==> src/rtl/pipo_arb_pkg.sv <==
// Shared types and helpers for the PIPO load arbiter.
// The optional ARB_LOCK_EN build adds a per-requester LOCK input on the top level.
package pipo_arb_pkg;

  typedef enum logic [1:0] {
    ST_IDLE = 2'd0,
    ST_LOAD = 2'd1,
    ST_HOLD = 2'd2
  } arb_state_t;

  localparam int DEF_N = 4;
  localparam int DEF_W = 4;

  // Index width for n requesters; never narrower than one bit.
  function automatic int idx_w(input int n);
    return (n <= 1) ? 1 : $clog2(n);
  endfunction

endpackage

==> src/rtl/rr_priority_pick.sv <==
// Combinational round-robin pick: the first set request at or after the pointer, wrapping mod N.
module rr_priority_pick
  import pipo_arb_pkg::*;
#(
  parameter int N  = DEF_N,
  parameter int IW = idx_w(DEF_N)
) (
  input  logic [N-1:0]  i_req,
  input  logic [IW-1:0] i_pointer,
  output logic [IW-1:0] o_winner,
  output logic          o_any_req
);

  int w_best;

  // The winner is the set request with the smallest forward distance from the pointer.
  always_comb begin
    o_winner  = '0;
    o_any_req = 1'b0;
    w_best    = N;
    for (int j = 0; j < N; j++) begin
      if (i_req[j] && (((j + N - int'(i_pointer)) % N) < w_best)) begin
        w_best    = (j + N - int'(i_pointer)) % N;
        o_winner  = IW'(j);
        o_any_req = 1'b1;
      end
    end
  end

endmodule

==> src/rtl/pipo_load_arbiter.sv <==
// Round-robin arbiter that sequences single-cycle loads into a shared PIPO register.
// Defining ARB_LOCK_EN adds a LOCK input that pins arbitration to the last granted requester.
module pipo_load_arbiter
  import pipo_arb_pkg::*;
#(
  parameter int N           = DEF_N,
  parameter int W           = DEF_W,
  parameter int HOLD_CYCLES = 0
) (
  input  logic                  CLK,
  input  logic                  RST_N,
  input  logic [N-1:0]          REQ,
  input  logic [N*W-1:0]        REQ_DATA,
  output logic [N-1:0]          GNT,
  output logic                  LOAD,
  output logic [W-1:0]          DATA_OUT,
  input  logic [W-1:0]          REG_Q,
  output logic [idx_w(N)-1:0]   OWNER,
  output logic                  VALID,
  output logic                  BUSY,
  output logic [W-1:0]          RDATA,
`ifdef ARB_LOCK_EN
  input  logic [N-1:0]          LOCK,
`endif
  output arb_state_t            DBG_STATE
);

  localparam int IW = idx_w(N);
  localparam logic [3:0]    HOLD_INIT = (HOLD_CYCLES > 0) ? 4'(HOLD_CYCLES - 1) : 4'd0;
  localparam logic [IW-1:0] LAST_IDX  = IW'(N - 1);

  function automatic logic [IW-1:0] rr_next(input logic [IW-1:0] idx);
    return (idx == LAST_IDX) ? '0 : idx + 1'b1;
  endfunction

  arb_state_t    r_state;
  arb_state_t    w_next_state;
  logic [IW-1:0] r_ptr;
  logic [IW-1:0] r_winner;
  logic [W-1:0]  r_data;
  logic [IW-1:0] r_owner;
  logic          r_valid;
  logic [3:0]    r_hold_cnt;

  logic [N-1:0]  w_req_eff;
  logic [IW-1:0] w_ptr_eff;
  logic [IW-1:0] w_winner;
  logic          w_any;
  logic [W-1:0]  w_sel_data;

`ifdef ARB_LOCK_EN
  logic          r_lock;
  logic [N-1:0]  w_owner_oh;
  logic          w_lock_hold;
  logic          w_lock_release;

  always_comb begin
    w_owner_oh = '0;
    for (int j = 0; j < N; j++) w_owner_oh[j] = (r_owner == IW'(j));
  end

  // A held lock masks every other requester; dropping it resumes rotation past the owner.
  assign w_lock_hold    = r_lock && |(LOCK & w_owner_oh);
  assign w_lock_release = r_lock && !(|(LOCK & w_owner_oh)) && (r_state == ST_IDLE);
  assign w_req_eff      = w_lock_hold ? (REQ & w_owner_oh) : REQ;
  assign w_ptr_eff      = w_lock_release ? rr_next(r_owner) : r_ptr;
`else
  assign w_req_eff = REQ;
  assign w_ptr_eff = r_ptr;
`endif

  rr_priority_pick #(
    .N  (N),
    .IW (IW)
  ) u_pick (
    .i_req     (w_req_eff),
    .i_pointer (w_ptr_eff),
    .o_winner  (w_winner),
    .o_any_req (w_any)
  );

  always_comb begin
    w_sel_data = '0;
    for (int j = 0; j < N; j++) begin
      if (w_winner == IW'(j)) w_sel_data = REQ_DATA[j*W +: W];
    end
  end

  always_comb begin
    w_next_state = r_state;
    case (r_state)
      ST_IDLE: if (w_any) w_next_state = ST_LOAD;
      ST_LOAD: w_next_state = (HOLD_CYCLES > 0) ? ST_HOLD : ST_IDLE;
      ST_HOLD: if (r_hold_cnt == 4'd0) w_next_state = ST_IDLE;
      default: w_next_state = ST_IDLE;
    endcase
  end

  always_ff @(posedge CLK or negedge RST_N) begin
    if (!RST_N) begin
      r_state    <= ST_IDLE;
      r_ptr      <= '0;
      r_winner   <= '0;
      r_data     <= '0;
      r_owner    <= '0;
      r_valid    <= 1'b0;
      r_hold_cnt <= 4'd0;
`ifdef ARB_LOCK_EN
      r_lock     <= 1'b0;
`endif
    end else begin
      r_state <= w_next_state;
      case (r_state)
        ST_IDLE: begin
          if (w_any) begin
            r_winner <= w_winner;
            r_data   <= w_sel_data;
          end
`ifdef ARB_LOCK_EN
          if (w_lock_release) begin
            r_lock <= 1'b0;
            r_ptr  <= rr_next(r_owner);
          end
`endif
        end
        ST_LOAD: begin
          r_owner    <= r_winner;
          r_valid    <= 1'b1;
          r_hold_cnt <= HOLD_INIT;
`ifdef ARB_LOCK_EN
          if (|(LOCK & GNT)) begin
            r_lock <= 1'b1;
          end else begin
            r_lock <= 1'b0;
            r_ptr  <= rr_next(r_winner);
          end
`else
          r_ptr <= rr_next(r_winner);
`endif
        end
        ST_HOLD: if (r_hold_cnt != 4'd0) r_hold_cnt <= r_hold_cnt - 4'd1;
        default: ;
      endcase
    end
  end

  assign LOAD = (r_state == ST_LOAD);
  assign BUSY = (r_state != ST_IDLE);

  always_comb begin
    GNT = '0;
    for (int j = 0; j < N; j++) GNT[j] = LOAD && (r_winner == IW'(j));
  end

  assign DATA_OUT  = r_data;
  assign OWNER     = r_owner;
  assign VALID     = r_valid;
  assign RDATA     = r_valid ? REG_Q : '0;
  assign DBG_STATE = r_state;

endmodule

==> config.mk <==
export PLATFORM = ihp-sg13g2
export DESIGN_NAME = pipo_load_arbiter
export DESIGN_NICKNAME = d
export VERILOG_FILES = /design/src/rtl/pipo_arb_pkg.sv /design/src/rtl/rr_priority_pick.sv /design/src/rtl/pipo_load_arbiter.sv
export SDC_FILE = /design/constraint.sdc
export NUM_CORES = 1
export LEC_CHECK = 0
export BUFFER_PORTS_ARGS = -buffer_cell sg13g2_buf_4
export CAP_MARGIN = 20
export CORE_AREA = 24 24 87 90
export CTS_CLUSTER_SIZE = 7
export DETAILED_ROUTE_END_ITERATION = 16
export DIE_AREA = 0 0 111 114
export PLACE_DENSITY = 0.66
export SYNTH_ARGS = -nofsm -noshare
export SYNTH_HDL_FRONTEND = slang
export SYNTH_SLANG_ARGS = --single-unit
==> constraint.sdc <==
create_clock -name CLK -period 1.35 [get_ports CLK]
set_clock_uncertainty 0.05 [all_clocks]
set_input_delay 0.0675 -clock CLK [delete_from_list [all_inputs] [get_ports CLK]]
set_output_delay 0.0675 -clock CLK [all_outputs]
set_load 0.05 [all_outputs]
==> metrics <==
outcome=completed; cell with the most instances after synthesis=inv_1; CP cell instances=nor2b_1 -> o21ai_1 -> nand3_1 -> mux2_1 -> a22oi_1; mux cell area share after synthesis=6.28%; R2R setup slack=about 180 ps; Clk pwr share=6.8%; switching share of total power=between 30% and 40%; sequential area share after synthesis=40.7%; # Taps=0; fin crit share=86.4%; # port buffers=43; I/O Pins=45; Initial Utilization=roughly 38%; Simple-Gate Fraction of Synth Area=16.5%; Routed WL per cell=between 20 and 30 um; CP Capture Type=flop; XOR/XNOR Fraction of Synth Area=~1%; ant diodes=0; Layout area overhead=42.8%; Post-Syn Instances=between 100 and 150; DP Cell Count=143; Synth cell types=24; P_sw=0.632 mW; Post-DRT Antenna Nets=0; share of cells above drive strength 1=32.2%; Primary FF master, synth=dfrbpq_1; Seq pwr share=45.6%; Clock Latency Late Sink=around 170 ps; total gr overflow=0; initial antenna violation count=0; cts repair resizes=0; Placed Area=2040 um^2; die footprint=12,700 um^2; area leader, netlist=dfrbpq_1; detailed router's first-iteration violation count=78; Via density=5.82; setup bufs post-CTS=0; final worst slack=184 ps; number of max-cap violations=0; Rows=16; Synth warnings=1; top cells by count, synth=inv_1, dfrbpq_1, o21ai_1; drt first pass iters=4; IR drop worst, VDD=about 0.009 V; DR DRC count=0; Max Freq=0.857 GHz; worst slack, placed=221 ps; max-slew violation count=0; Slew @ Worst Pin=slightly above 300 ps; RSZ-0062 raised after global routing=false; internal power=roughly 1.0 mW; clk root buf=buf_2; Crit Reg-Reg Endpoint=DATA_OUT[2]$_DFFE_PN0P_; Max Root-Sink Buffers=2; Net Count, Synth=between 100 and 150; Seq cells post-synth=12; CP Launch Type=flop; CP arrival=between 1000 and 1500 ps; DP HPWL=3250 um; Logic pwr share=47.6%; total CTS buffers=3; Die Y=114 um; minimum clock period=1170 ps; power per cell area=813 nW/um^2; crit-path max FO=8; chip width=111 um; WL final=3800 um; Power Total=1.68 mW; max_slew headroom=87.7%; reg-to-reg startpoint=r_ptr[1]$_DFFE_PN0P_; Syn Area/Cell=~14 um^2; H-tree depth=1; Core Util, Final=54.2%; design area=2060 um^2; Final Setup Violations=0; Core Area=3800 um^2; largest net degree at the start of global routing=9; max-fanout violation count=0; final std cells w/o fill=~150; GRT Total Usage=4.20%; total negative slack=0 ps; number of global-route vias before repair=839; Tightest Hold Check Type=in2async; worst r2r path cells=5; CP top delay family=simple AND/OR/NAND/NOR gates; Final Hold Violating Endpoints=0; first-pass GRT wire length=5670 um; post-synth top area share=40.7%; critical path type=reg2reg; CTS tree=done; Post-layout nets=174; largest cells by area after synthesis=dfrbpq_1, mux2_1, o21ai_1, inv_1, a221oi_1; worst hold slack=about 44 ps; LEAKAGE=126 nW; GPL Wtd Cong=0.582; Clock Sinks=12; crit-path max cell delay=270 ps; combinational family with the most area after synthesis=compound AO/OA/AOI/OAI gates; hold_buf cts=0; Mapped Area=~1400 um^2; Clock transition at path regs=70 ps; CP Data Required Time=1330 ps; Slowest-stage cell, CP=dfrbpq_1; vias=850; WP buf/inv=0; Levels on crit path=5; compound-gate portion of the synthesized area=23.7%
## sequential cells by signal (all words and copies together), names as in the netlist
signal,count
DBG_STATE,1
r_winner,2
r_ptr,2
VALID,1
OWNER,2
DATA_OUT,4
## power by group through the flow
stage	sequential (mW)	clock, mW	combinational [mW]
final	0.764	0.114	0.799
after global routing	0.781	0.131	0.864
after CTS	0.768	0.117	0.809
after detailed placement	0.775	0	0.803
after global placement	0.767	0	0.797
after floorplan	0.890	0	0.397
## area by class of cell
type	count	area (um^2)
fillers	211	1740
multi-input cells	65	686
repair buffers	49	668
flip-flops and latches	12	588
inverters	16	87.1
clock buffers	3	27.2
tie cells	1	7.26
## how the worst max path moves through the flow
stage	start	to
global route	r_ptr[1]$_DFFE_PN0P_	DATA_OUT[2]$_DFFE_PN0P_
CTS	r_ptr[1]$_DFFE_PN0P_	DATA_OUT[2]$_DFFE_PN0P_
finish	r_ptr[1]$_DFFE_PN0P_	DATA_OUT[2]$_DFFE_PN0P_
floorplan	DBG_STATE[0]$_DFFE_PN0P_	GNT[0]
global placement	r_ptr[1]$_DFFE_PN0P_	DATA_OUT[2]$_DFFE_PN0P_
detailed placement	r_ptr[1]$_DFFE_PN0P_	DATA_OUT[2]$_DFFE_PN0P_
## cell families (layout without fill, tap and decap cells)
group                     after synthesis  in the layout
other                                   1              1
xor gates and xnor gates                1              1
buffers and inverters                  23             68
AOI/OAI and AO/OA                      32             32
and+or+nand+nor                        27             27
muxes                                   5              5
DFF                                    12             12
## layer usage
layer   global-route usage, %  vias to the layer above  wire (um)
Metal5                      0                        -          0
Metal4                      0                        0         84
Metal3                   7.30                       14       2060
Metal2                   9.80                      392       1660
Metal1                      -                      444          -
## cell usage in the layout, fill, tap and decap left out, types with 2 or more instances in the layout
cell type	instances
o21ai_1	10
a21oi_1	7
mux2_1	5
nand2b_1	2
a221oi_1	5
buf_4	43
inv_1	16
nor3_1	3
or2_1	2
a21o_1	4
buf_1	6
nor2b_1	2
nand3_1	2
buf_2	3
nand2_1	2
a22oi_1	6
nor2_1	5
and2_1	7
dfrbpq_1	12
Note: power is estimated with default switching activity, not from simulation.
